--- src/rtl/cpu_pkg.sv ---
// cpu_pkg: shared types and constants for the 16-bit CPU control path.
//   state_e : sequencer state encoding (3 bits, also exported for debug)
//   OP_*    : opcode field values (instruction[15:12])
//   is_alu  : true for the opcodes that go through the ALU and write back
package cpu_pkg;

  typedef enum logic [2:0] {
    ST_IDLE      = 3'd0,
    ST_FETCH     = 3'd1,
    ST_DECODE    = 3'd2,
    ST_EXECUTE   = 3'd3,
    ST_MEM       = 3'd4,
    ST_WRITEBACK = 3'd5,
    ST_HALTED    = 3'd6
  } state_e;

  localparam logic [3:0] OP_NOP    = 4'h0;
  localparam logic [3:0] OP_LOAD   = 4'h1;
  localparam logic [3:0] OP_JUMP   = 4'h2;
  localparam logic [3:0] OP_BRANCH = 4'h3;
  localparam logic [3:0] OP_ALU_A  = 4'h4;
  localparam logic [3:0] OP_ALU_B  = 4'h8;
  localparam logic [3:0] OP_HALT   = 4'hF;

  function automatic logic is_alu(input logic [3:0] op);
    return (op == OP_ALU_A) || (op == OP_ALU_B);
  endfunction

endpackage

--- src/rtl/cpu_sequencer_wait_counter.sv ---
// wait_counter: 4-bit RAM wait-state counter shared by FETCH and MEM.
//   clk, rst : clock, asynchronous active-high reset
//   clear    : reload the count to 0 (state entry)
//   en       : advance while the access is in progress
//   limit    : number of extra wait cycles (MEM_WAIT)
//   done     : final cycle of the access (count has reached limit)
// The count holds elapsed wait cycles, so an access lasts limit+1 cycles
// and the register reads 0 at the start of every access.
module wait_counter (
  input  logic       clk,
  input  logic       rst,
  input  logic       clear,
  input  logic       en,
  input  logic [3:0] limit,
  output logic       done
);

  logic [3:0] cnt_q, cnt_d;

  assign done = (cnt_q == limit);

  always_comb begin
    cnt_d = cnt_q;
    if (clear)             cnt_d = '0;
    else if (en && !done)  cnt_d = cnt_q + 4'd1;
  end

  always_ff @(posedge clk or posedge rst) begin
    if (rst) cnt_q <= '0;
    else     cnt_q <= cnt_d;
  end

endmodule

--- src/rtl/cpu_sequencer.sv ---
// cpu_sequencer: multi-cycle fetch/decode/execute controller.
//   clk, reset    : clock, asynchronous active-high reset
//   run, halt_req : start/resume level, stop-at-boundary level
//   instruction   : RAM instruction data (opcode in [15:12])
//   branch_taken  : ALU branch condition, used in EXECUTE
//   ir_load, pc_inc, pc_load, ram_read, reg_read, reg_write, alu_en : enables
//   busy, halted, state : status / debug
//   retired       : retired-instruction count (wraps)
// Every output is decoded from registered state (plus branch_taken), so
// reset forces all enables low immediately without waiting for an edge.
module cpu_sequencer
  import cpu_pkg::*;
#(
  parameter int MEM_WAIT = 0
) (
  input  logic        clk,
  input  logic        reset,
  input  logic        run,
  input  logic        halt_req,
  input  logic [15:0] instruction,
  input  logic        branch_taken,
  output logic        ir_load,
  output logic        pc_inc,
  output logic        pc_load,
  output logic        ram_read,
  output logic        reg_read,
  output logic        reg_write,
  output logic        alu_en,
  output logic        busy,
  output logic        halted,
  output logic [2:0]  state,
  output logic [15:0] retired
);

  localparam logic [3:0] WAIT_LIMIT = 4'(MEM_WAIT);

  state_e      state_q, state_d;
  logic [3:0]  opcode_q, opcode_d;
  logic [15:0] retired_q, retired_d;
  logic        retire;
  logic        wc_done;
  logic        unused_instr_bits;

  assign unused_instr_bits = ^instruction[11:0];

  // Clearing on every state change guarantees a fresh count on entry to
  // FETCH and MEM, including back-to-back FETCHes after a retire.
  wait_counter u_wait (
    .clk   (clk),
    .rst   (reset),
    .clear (state_d != state_q),
    .en    ((state_q == ST_FETCH) || (state_q == ST_MEM)),
    .limit (WAIT_LIMIT),
    .done  (wc_done)
  );

  always_comb begin
    state_d   = state_q;
    opcode_d  = opcode_q;
    retired_d = retired_q;
    retire    = 1'b0;
    ir_load   = 1'b0;
    pc_inc    = 1'b0;
    pc_load   = 1'b0;
    ram_read  = 1'b0;
    reg_read  = 1'b0;
    reg_write = 1'b0;
    alu_en    = 1'b0;

    case (state_q)
      ST_IDLE: if (run) state_d = ST_FETCH;

      ST_FETCH: if (wc_done) begin
        ir_load  = 1'b1;
        opcode_d = instruction[15:12];
        state_d  = ST_DECODE;
      end

      ST_DECODE: begin
        reg_read = 1'b1;
        state_d  = ST_EXECUTE;
      end

      ST_EXECUTE: begin
        alu_en   = 1'b1;
        reg_read = 1'b1;
        if (is_alu(opcode_q))           state_d = ST_WRITEBACK;
        else if (opcode_q == OP_LOAD)   state_d = ST_MEM;
        else begin
          retire = 1'b1;
          case (opcode_q)
            OP_JUMP:   pc_load = 1'b1;
            OP_BRANCH: begin
              pc_load = branch_taken;
              pc_inc  = !branch_taken;
            end
            OP_HALT:   ;  // PC stays on the HALT instruction
            default:   pc_inc = 1'b1;
          endcase
        end
      end

      ST_MEM: begin
        ram_read = 1'b1;
        if (wc_done) state_d = ST_WRITEBACK;
      end

      ST_WRITEBACK: begin
        reg_write = 1'b1;
        pc_inc    = 1'b1;
        retire    = 1'b1;
      end

      ST_HALTED: if (run && !halt_req) state_d = ST_FETCH;

      default: state_d = ST_IDLE;
    endcase

    // halt_req only matters at an instruction boundary.
    if (retire) begin
      retired_d = retired_q + 16'd1;
      state_d   = (halt_req || (opcode_q == OP_HALT)) ? ST_HALTED : ST_FETCH;
    end
  end

  always_ff @(posedge clk or posedge reset) begin
    if (reset) begin
      state_q   <= ST_IDLE;
      opcode_q  <= OP_NOP;
      retired_q <= '0;
    end else begin
      state_q   <= state_d;
      opcode_q  <= opcode_d;
      retired_q <= retired_d;
    end
  end

  assign busy    = (state_q != ST_IDLE) && (state_q != ST_HALTED);
  assign halted  = (state_q == ST_HALTED);
  assign state   = state_q;
  assign retired = retired_q;

endmodule

--- config.mk ---
export PLATFORM = asap7
export DESIGN_NAME = cpu_sequencer
export DESIGN_NICKNAME = d
export VERILOG_FILES = /design/src/rtl/cpu_pkg.sv /design/src/rtl/cpu_sequencer_wait_counter.sv /design/src/rtl/cpu_sequencer.sv
export SDC_FILE = /design/constraint.sdc
export NUM_CORES = 1
export LEC_CHECK = 0
export BUFFER_PORTS_ARGS = -buffer_cell BUFx2_ASAP7_75t_R
export CORE_ASPECT_RATIO = 1.5
export CORE_MARGIN = 1.2
export CORE_UTILIZATION = 55
export CORNER = TC
export CTS_CLUSTER_DIAMETER = 30
export DETAILED_ROUTE_END_ITERATION = 8
export GPL_TIMING_DRIVEN = 1
export HOLD_SLACK_MARGIN = 3.0
export PLACE_DENSITY_LB_ADDON = 0.15
export SETUP_SLACK_MARGIN = 30.0
export SLEW_MARGIN = 10
export SYNTH_ARGS = -nofsm -noshare
export SYNTH_HDL_FRONTEND = slang
export SYNTH_SLANG_ARGS = --single-unit
--- constraint.sdc ---
# times in ps, capacitances in fF
create_clock -name clk -period 880 [get_ports clk]
set_clock_uncertainty 20 [all_clocks]
set_input_delay 176 -clock clk [delete_from_list [all_inputs] [get_ports clk]]
set_output_delay 176 -clock clk [all_outputs]
set_load 2 [all_outputs]
After elaboration in Yosys (flattened, before gate mapping)
Index checks and enable logic that the tools add are counted.
Word-level totals
  register bits after elaboration: 27
  output and inout port bits: 28
  word-level logic and storage cells: 64
Cells by class
  add/sub/neg operators: 2
  equality and inequality tests: 14
  mux-type cells: 28
  reduce and logical (&&, ||, !) cells: 16
Operators with widths (count)
  two-way mux 3 bit: 8
  case mux 3 bit (7 select lines): 1
  adder 16 x 1 -> 16 bit (second input constant): 1
  two-way mux 1 bit: 13
  equality test 3 bit (second input constant): 3
  equality test 4 x 2 -> 1 bit (second input constant): 2
  equality test 4 bit (second input constant): 2
  two-way mux 4 bit: 2
  case mux 1 bit (2 select lines): 4
  equality test 3 x 2 -> 1 bit (second input constant): 2
  adder 4 x 1 -> 4 bit (second input constant): 1
  equality test 4 x 1 -> 1 bit (second input constant): 1
  equality test 4 x 3 -> 1 bit (second input constant): 1
  zero test 4 bit: 1
  OR reduction 2 bit: 2
  equality test 3 x 1 -> 1 bit (second input constant): 1
  logical AND 1 bit: 3
  zero test 1 bit: 3
  zero test 3 bit: 1
  logical OR 1 bit: 3
  != test 3 bit: 1
  != test 3 bit (second input constant): 1
  nonzero test 3 bit: 1
  AND reduction 2 bit: 1
  nonzero test 2 bit: 1

Longest topological paths before layout
Gate-level depths: netlist of the first run.
  word-level depth: 7
  mapped depth: 8
  gate-level depth less buffers: 7

By module
From an unflattened synthesis of the first run, not the netlist that was laid out.
Unflattened totals
  cells, all modules: 180
  area, all modules: 24.801 um^2
By module, submodules not included
  cpu_sequencer: instances 1, cells an instance 149, area an instance 20.747 um^2, sequential area each 8.719 um^2
  wait_counter: instances 1, cells an instance 31, area an instance 4.053 um^2, sequential area each 1.516 um^2

Worst setup path before layout of the first run
Ideal clock, no wire load.
  path kind: input to output
  start: input port branch_taken
  end: output port pc_inc
  arrival time: 254.4 ps
  data required time: 684.0 ps
  setup slack: 429.6 ps
  stages: 3
  path through: OA211x2 > OA211x2 > NOR2x1
On the way
  longest elaborated chain between the ends: 5
Ends and longest elaborated chain
  start: declaration: line cpu_sequencer.sv:21  | input logic branch_taken,
  zero test 1 bit: line cpu_sequencer.sv:95  | pc_inc = !branch_taken;
  case mux 1 bit (2 select lines): line cpu_sequencer.sv:91  | case (opcode_q)
  two-way mux 1 bit: line cpu_sequencer.sv:88  | else if (opcode_q == OP_LOAD) state_d = ST_MEM;
  two-way mux 1 bit: line cpu_sequencer.sv:87  | if (is_alu(opcode_q)) state_d = ST_WRITEBACK;
  case mux 1 bit (2 select lines): line cpu_sequencer.sv:70  | case (state_q)
  end: declaration: line cpu_sequencer.sv:23  | output logic pc_inc,
No other way between the ends.

Worst setup path in the final report of the first run
  start: register state_q[1], in the netlist state[1]
  end: output port pc_inc
On the way
  longest elaborated chain between the ends: 2
  elaborated cells between the ends (all ways): 3
  classes of those cells: 2 x eq/ne; 1 x mux
Ends and longest elaborated chain
  start: declaration: line cpu_sequencer.sv:37  | state_e state_q, state_d;
  start signal: assignment: line cpu_sequencer.sv:132  | state_q <= state_d;
  equality test 3 bit / equality test 3 x 2 -> 1 bit (equally long branches): line cpu_sequencer.sv:70
  case mux 1 bit (2 select lines) *: line cpu_sequencer.sv:70
Mark *: on every way between the ends. The rest lies on a longest branch, timed or not.

==> flow_summary.yaml, run 1 <==
sta:
  finalSetupTns_ps: 0
  whs_ps: 43.6
  max-slew-margin-rel_pct: 29.4
  setup_viol: 0
  fin_crit_sh_pct: 57.6
  tightest_slew_ps: 226
  maxSlewViolCount: 0
  max_freq_ghz: 1.97
  post-route-min-period_ps: 507
  rsz0062_at_grt: "no"
  hold_viol: 0
floorplan:
  io_pins: 49
  chipHeight_um: 10.5
  design.core.area_sq_um: 41.9
  start_util_pct: 57.9
  rows: 29
  die_w_um: 7.82
  fp.dieArea_sq_um: 82.3
layout:
  area_growth_pct: 19.3
  final_nets: 249
  fill_cells: 247
  final_cell_mix: "40 x BUFx2, 27 x DFFASRHQNx1, 27 x TIEHIx1, 26 x INVx1, 18 x OR3x1"
  final_common_cell: "BUFx2"
  multiInputGateArea_sq_um: 11.5
  n_antenna_cell: 0
  drive_above_1_share_pct: 34.4
  seq_area_sq_um: 10.2
critical_path:
  slowest_stage: "DFFASRHQNx1"
  r2r_setup_slack_ps: 471
  rr_worst_depth: 6
  r2r_start: "state[1]"
  path_depth: 5
  crit_chain: "INVx2 > OR3x1 > OA31x2 > NOR2x1 > BUFx2"
  cp-end-kind: "primary output"
  arrival_ps: 311
  r2r-end: "retired[15]"
  cp_top_family: "flip-flops"
  worstSetupStartpoint: "state[1]"
  critPathCapture: "pc_inc"
  slowest_delay_ps: 100
  cp-start-kind: "flip-flop"
  critPathMaxFanout: 11
  worstPathRequired_ps: 684
  critical_path_class: "reg -> out"
  path_buf_inv: 2
synthesis:
  syn_inst: 170
  yosys.area.top_type_share_pct: 42.2
  seq_area_frac_synth_pct: 42.2
  synth.area.top_cells: "DFFASRHQNx1 42%, XNOR2x2 6.6%, OR3x1 6.5%"
  synth_area_sq_um: 24.2
  synth_top_cell_by_area: "DFFASRHQNx1"
  avgSynthCellArea_sq_um: 0.143
  ys_seq_elements: 27
  ys_types: 34
  ys_warn_count: 1
grt:
  grt_pass1_vias: 1674
  track_usage_pct: 6.51
  grt_overflow: 0
  grt_max_degree: 28
  grt_pass1_wl_um: 717
power_and_ir_drop:
  p_total_uw: 161
  leakagePower_uw: 0.0204
  powerDensity_mw_per_mm2: 5560
  peakVddDrop_mv: 1.70
route:
  vias: 1683
  drcViolationCount: 0
  first_pass_iters: 3
  via_per_inst: 5.91
  ant_nets: 0
  wl_per_cell_um: 1.51
  routed_wl_um: 430
  drt_iter0_drc: 24
clock_network:
  root_buffer: "BUFx2"
  hold_buffers: 0
  clockBufferDepth: 2
  ctsResizeCount: 0
  cts_buffers: 3
  clock_sinks: 27
  clkTransAtPathRegs_ps: 45
  post-cts-setup-buffer-count: 0
  clk_latency_ps: 51
  cts_max_level: 1
  cts_tree: "done"
hold_path:
  worstHoldPathType: "reg -> reg"
  min_path_cells: 2
placement:
  routabilityCongestion: 0.486
  dp_hpwl_um: 347
  io_buffer_count: 36
outcome:
  outcome: "finished clean"
run:
  maxCapViolCount: 0
[kinds of logic after synthesis]
group	Yosys count	synth area share, %
xor+xnor	17	11.5
other cells	1	0.181
simple gates	65	25.2
buf+inv	38	10.2
flops	27	42.2
compound gates	22	10.6
[how the worst min path moves through the flow]
| stage | startpoint | endpoint | slack (ps) |
|---|---|---|---|
| floorplan | retired[15] | retired[15] | 52 |
| global placement | retired[15] | retired[15] | 46 |
| detailed placement | retired[15] | retired[15] | 46 |
| CTS | retired[15] | retired[15] | 45 |
| global route | retired[15] | retired[15] | 49 |
| finish | retired[15] | retired[15] | 44 |
[per-layer routing]
layer / wire length (um) / GRT usage [%] / vias to the layer above
M4: 42 / 2.27 / 14
M3: 238 / 14.6 / 108
M5: 11 / 1.85 / 0
M6: 0 / 0 / 0
M2: 138 / 12.6 / 917
M1: - / - / 644
M7: 0 / 0 / -
[worst register-to-register path, delay by kind of cell, from the launching register on]
kind            cells  stage delay, ps
compound gates      1              45
xor+xnor            1              15
buf+inv             1              36
flops               1             100
simple gates        3             174
[report_power, final]
part	leakage, uW	switching (uW)	internal, uW
registers	0.00423	16.3	39.6
clock network	0.000273	10.3	4.66
logic	0.0159	43.9	46.0
[area by class of cell]
class | count | share of cell area (%)
tie cells | 27 | 4.09
inverters | 29 | 4.84
flip-flops and latches | 27 | 35.4
multi-input cells | 104 | 39.7
clock buffers | 4 | 1.01
repair buffers | 36 | 9.08
well taps | 58 | 5.85
[synth_stat cells]
cell type,n
AND3x2,1
OAI21x1,5
NOR2x1,4
BUFx12f,1
AND5x1,2
NAND3x1,1
INVx8,1
AND2x2,8
NAND2x1,6
BUFx6f,3
BUFx3,1
XNOR2x1,4
BUFx2,4
XOR2x2,3
OR3x1,18
AND4x1,4
DFFASRHQNx1,27
INVx2,2
OR2x2,4
OR4x1,6
OA211x2,2
INVx1,26
AND3x1,8
OA21x2,5
AO21x1,4
AO32x1,2
OA33x2,1
OA31x2,1
AOI211x1,1
TIEHIx1,1
NOR3x1,1
AO22x1,1
OR5x1,2
XNOR2x2,10
[per-stage QoR]
stage	std cells	setup WS (ps)	utilization, %	instance area (sq um)
6_report	285	373	69.0	28.9
5_1_grt	285	362	69.0	28.9
4_1_cts	285	374	69.0	28.9
3_5_place_dp	281	394	68.3	28.6
3_3_place_gp	281	395	68.3	28.6
2_1_floorplan	196	430	-	25.4
[state kept, by name, summed over array words and instances, names as in the netlist]
name,count
opcode_q,4
u_wait.cnt_q,4
state,3
retired,16
No activity file was read; power rests on OpenSTA's default activity.
==> run 2: changes to the inputs <==
CORE_UTILIZATION = 48   (was 55)
clock period = 428 ps   (was 880 ps; I/O delays follow)
==> flow_summary.yaml, run 2 (same netlist as run 1, synthesis figures left out) <==
route:
  first_pass_iters: 2
  drt_iter0_drc: 52
  via_per_inst: 5.59
  routed_wl_um: 421
  drcViolationCount: 0
  wl_per_cell_um: 1.39
  ant_nets: 0
  vias: 1689
placement:
  dp_hpwl_um: 334
  io_buffer_count: 36
  placed_cells: 291
  routabilityCongestion: 0.476
sta:
  maxSlewViolCount: 0
  post-route-min-period_ps: 387
  rsz0062_at_grt: "no"
  tightest_slew_ps: 225
  hold_viol: 0
  setup_viol: 0
  finalSetupTns_ps: 0
  max-slew-margin-rel_pct: 29.8
  fin_crit_sh_pct: 90.4
  max_freq_ghz: 2.58
layout:
  n_antenna_cell: 0
  drive_above_1_share_pct: 38.3
  area_growth_pct: 25.0
  largest_register_ffs: 16
  final_cell_mix: "39 x BUFx2, 27 x DFFASRHQNx1, 27 x TIEHIx1, 26 x INVx1, 17 x OR3x1"
  final_common_cell: "BUFx2"
  stdcell_count: 302
  final_nets: 262
  fill_cells: 288
critical_path:
  r2r_start: "state[0]"
  worstSetupStartpoint: "opcode_q[3]"
  cp-start-kind: "flip-flop"
  critPathCapture: "pc_inc"
  crit_chain: "XOR2x2 > AND3x2 > OA31x2 > NOR2x1 > BUFx2"
  arrival_ps: 282
  path_depth: 5
  critical_path_class: "reg -> out"
  path_buf_inv: 1
  cp_top_family: "flip-flops"
  slowest_stage: "DFFASRHQNx1"
  rr_worst_depth: 5
  cp-end-kind: "primary output"
  r2r_setup_slack_ps: 61
  slowest_delay_ps: 72
  critPathMaxFanout: 8
  r2r-end: "retired[12]"
  worstPathRequired_ps: 322
clock_network:
  clk_latency_ps: 51
  cts_tree: "done"
  cts_max_level: 1
  clockBufferDepth: 2
  root_buffer: "BUFx2"
  cts_buffers: 3
  hold_buffers: 0
  clock_sinks: 27
  clkTransAtPathRegs_ps: 46
grt:
  grt_pass1_vias: 1691
  grt_max_degree: 28
  grt_pass1_wl_um: 729
  track_usage_pct: 5.96
  grt_overflow: 0
outcome:
  outcome: "finished clean"
run:
  maxCapViolCount: 0
power_and_ir_drop:
  leakagePower_uw: 0.0225
  peakVddDrop_mv: 4.37
  powerDensity_mw_per_mm2: 11800
floorplan:
  rows: 31
  chipHeight_um: 11.1
  die_w_um: 8.20
  start_util_pct: 50.6
  io_pins: 49
  design.core.area_sq_um: 47.9
  fp.dieArea_sq_um: 91.0
hold_path:
  worstHoldPathType: "in -> reg"
  min_path_cells: 2
run 2: power by group:
group          total, uW  switching (uW)  internal [uW]
sequential          99.1            17.9           81.3
combinational        218             108            110
clock               39.5            22.4           17.1
total                357             148            209
run 2: final cells by class:
cell class	count	area (sq um)	area share (%)
multi-input cells	104	11.5	37.9
well taps	62	1.81	5.97
tie cells	27	1.18	3.90
flip-flops and latches	27	10.2	33.8
inverters	29	1.40	4.62
clock buffers	4	0.423	1.40
repair buffers	49	3.76	12.4
run 2: through the flow:
| stage | total power (uW) | instance area [sq um] | setup WS (ps) | util [%] | hold WS, ps |
|---|---|---|---|---|---|
| final | 357 | 30.3 | 40.9 | 63.2 | 27.1 |
| after global routing | 372 | 30.3 | 31.0 | 63.2 | 23.9 |
| after CTS | 356 | 30.1 | 34.1 | 62.9 | 25.8 |
| after detailed placement | 313 | 29.2 | 63.5 | 61.0 | 46.4 |
| after global placement | 312 | 29.2 | 63.7 | 61.0 | 45.4 |
| after floorplan | 278 | 25.4 | 85.4 | - | 52.0 |
run 2: how the worst min path moves through the flow:
| stage | startpoint | endpoint | slack [ps] |
|---|---|---|---|
| after global placement | retired[15] | retired[15] | 45 |
| after global routing | instruction[14] | opcode_q[2] | 24 |
| after detailed placement | retired[15] | retired[15] | 46 |
| after CTS | instruction[14] | opcode_q[2] | 26 |
| final | instruction[14] | opcode_q[2] | 27 |
| after floorplan | retired[15] | retired[15] | 52 |
run 2: what timing repair did:
action	4_1_cts	5_1_grt
setup buffers	5	2
pin swaps	0	3
setup endpoints to repair	2	2
gates resized for setup	1	0
run 2: per-layer routing:
layer	part of all wire, %	wire (um)	track usage (%)
M5	2.4	10	1.42
M3	52	218	12.8
M4	8.8	37	2.59
M7	0	0	0
M6	0	0	0
M2	37	154	12.1
==> run 3: changes to the inputs <==
CORE_ASPECT_RATIO = 1.25   (was 1.5)
==> flow_summary.yaml, run 3 (same netlist as run 1, synthesis figures left out) <==
clock_network:
  cts_tree: "done"
  clockBufferDepth: 2
  clk_latency_ps: 52
  root_buffer: "BUFx2"
  cts_buffers: 3
  clkTransAtPathRegs_ps: 46
  cts_max_level: 1
  clock_sinks: 27
placement:
  io_buffer_count: 36
  routabilityCongestion: 0.501
  dp_hpwl_um: 353
grt:
  top_usage_layer: "M3"
  use_m2_pct: 12.7
  grt_pass1_wl_um: 759
  grt_overflow: 0
  grt_pass1_vias: 1687
  grt_max_degree: 28
  use_m3_pct: 13.8
  m4_usage_pct: 2.21
  track_usage_pct: 6.23
floorplan:
  chipHeight_um: 10.3
  rows: 28
  fp.dieArea_sq_um: 90.6
  io_pins: 49
  start_util_pct: 51.2
  design.core.area_sq_um: 47.4
  die_w_um: 8.76
route:
  vias: 1776
  drcViolationCount: 0
  wl_per_cell_um: 1.52
  routed_wl_um: 455
  via_per_inst: 5.94
  ant_nets: 0
  route.m4.wl_um: 36
  wl_m3_um: 242
  drt_iter0_drc: 39
  first_pass_iters: 2
  drt-m2-wl_um: 166
run:
  maxCapViolCount: 0
layout:
  final_common_cell: "BUFx2"
  largest_register_ffs: 16
  final_cell_mix: "39 x BUFx2, 27 x DFFASRHQNx1, 27 x TIEHIx1, 26 x INVx1, 17 x OR3x1"
  drive_above_1_share_pct: 39.1
  n_antenna_cell: 0
  area_growth_pct: 25.6
  final_nets: 265
  utilization_pct: 64.3
power_and_ir_drop:
  peakVddDrop_mv: 2.44
  leakagePower_uw: 0.0232
  powerDensity_mw_per_mm2: 11900
sta:
  maxSlewViolCount: 0
  tightest_slew_ps: 229
  hold_viol: 0
  post-route-min-period_ps: 385
  finalSetupTns_ps: 0
  max-slew-margin-rel_pct: 28.5
  rsz0062_at_grt: "no"
  setup_viol: 0
  whs_ps: 26.4
  max_freq_ghz: 2.60
  fin_crit_sh_pct: 90.0
outcome:
  outcome: "finished clean"
hold_path:
  worstHoldPathType: "in -> reg"
critical_path:
  cp-end-kind: "primary output"
  arrival_ps: 280
  critical_path_class: "reg -> out"
  r2r_setup_slack_ps: 49
  critPathMaxFanout: 8
  cp-start-kind: "flip-flop"
  worstPathRequired_ps: 322
-- run 3: critical path, cell delays in order (launching register included) --
cell	delay (ps)
DFFASRHQNx1	73
AND4x1	42
NAND2x1	17
OR3x2	48
INVx1	21
BUFx2	25
-- run 3: metrics by stage --
step	setup slack [ps]	power, uW	area (sq um)	cells
finish	42.8	364	30.4	299
global route	31.3	378	30.4	299
CTS	31.2	353	29.7	290
detailed placement	53.2	308	28.8	282
global placement	56.8	304	28.8	282
floorplan	85.4	278	25.4	196
-- run 3: what timing repair did --
action                                  4_1_cts  5_1_grt
endpoints found under the setup margin        2        2
pin swaps                                     0        2
setup buffers                                 4        9
gates resized for setup                       1        0
hold buffers                                  0        0
-- run 3: layer usage --
metal,vias up,share of wire (%)
M7,-,0
M3,96,53
M1,678,-
M6,0,0
M5,0,2.2
M4,20,7.9
M2,982,36
-- run 3: cell type report --
cell class	count	area [sq um]
repair buffers	52	4.08
clock buffers	4	0.423
multi-input cells	104	11.5
flip-flops and latches	27	10.2
tie cells	27	1.18
fillers	271	16.9
inverters	29	1.40
well taps	56	1.63
-- run 3: report_power, final --
group	switching (uW)	leakage [uW]	internal (uW)	total, uW
Clock	22.2	0.000512	17.1	39.2
Sequential	16.9	0.00423	81.3	98.1
Combinational	113	0.0185	114	226
-- run 3: final timing paths --
| path | from | end | cells past startpoint |
|---|---|---|---|
| max in group asynchronous | reset | state[0] | 2 |
| hold reg to reg | retired[15] | retired[15] | 2 |
| setup / recovery | u_wait.cnt_q[0] | ir_load | 5 |
| hold / removal | instruction[14] | opcode_q[2] | 2 |
| min in group asynchronous | reset | retired[7] | 2 |
| setup reg to reg | state[1] | retired[15] | 7 |
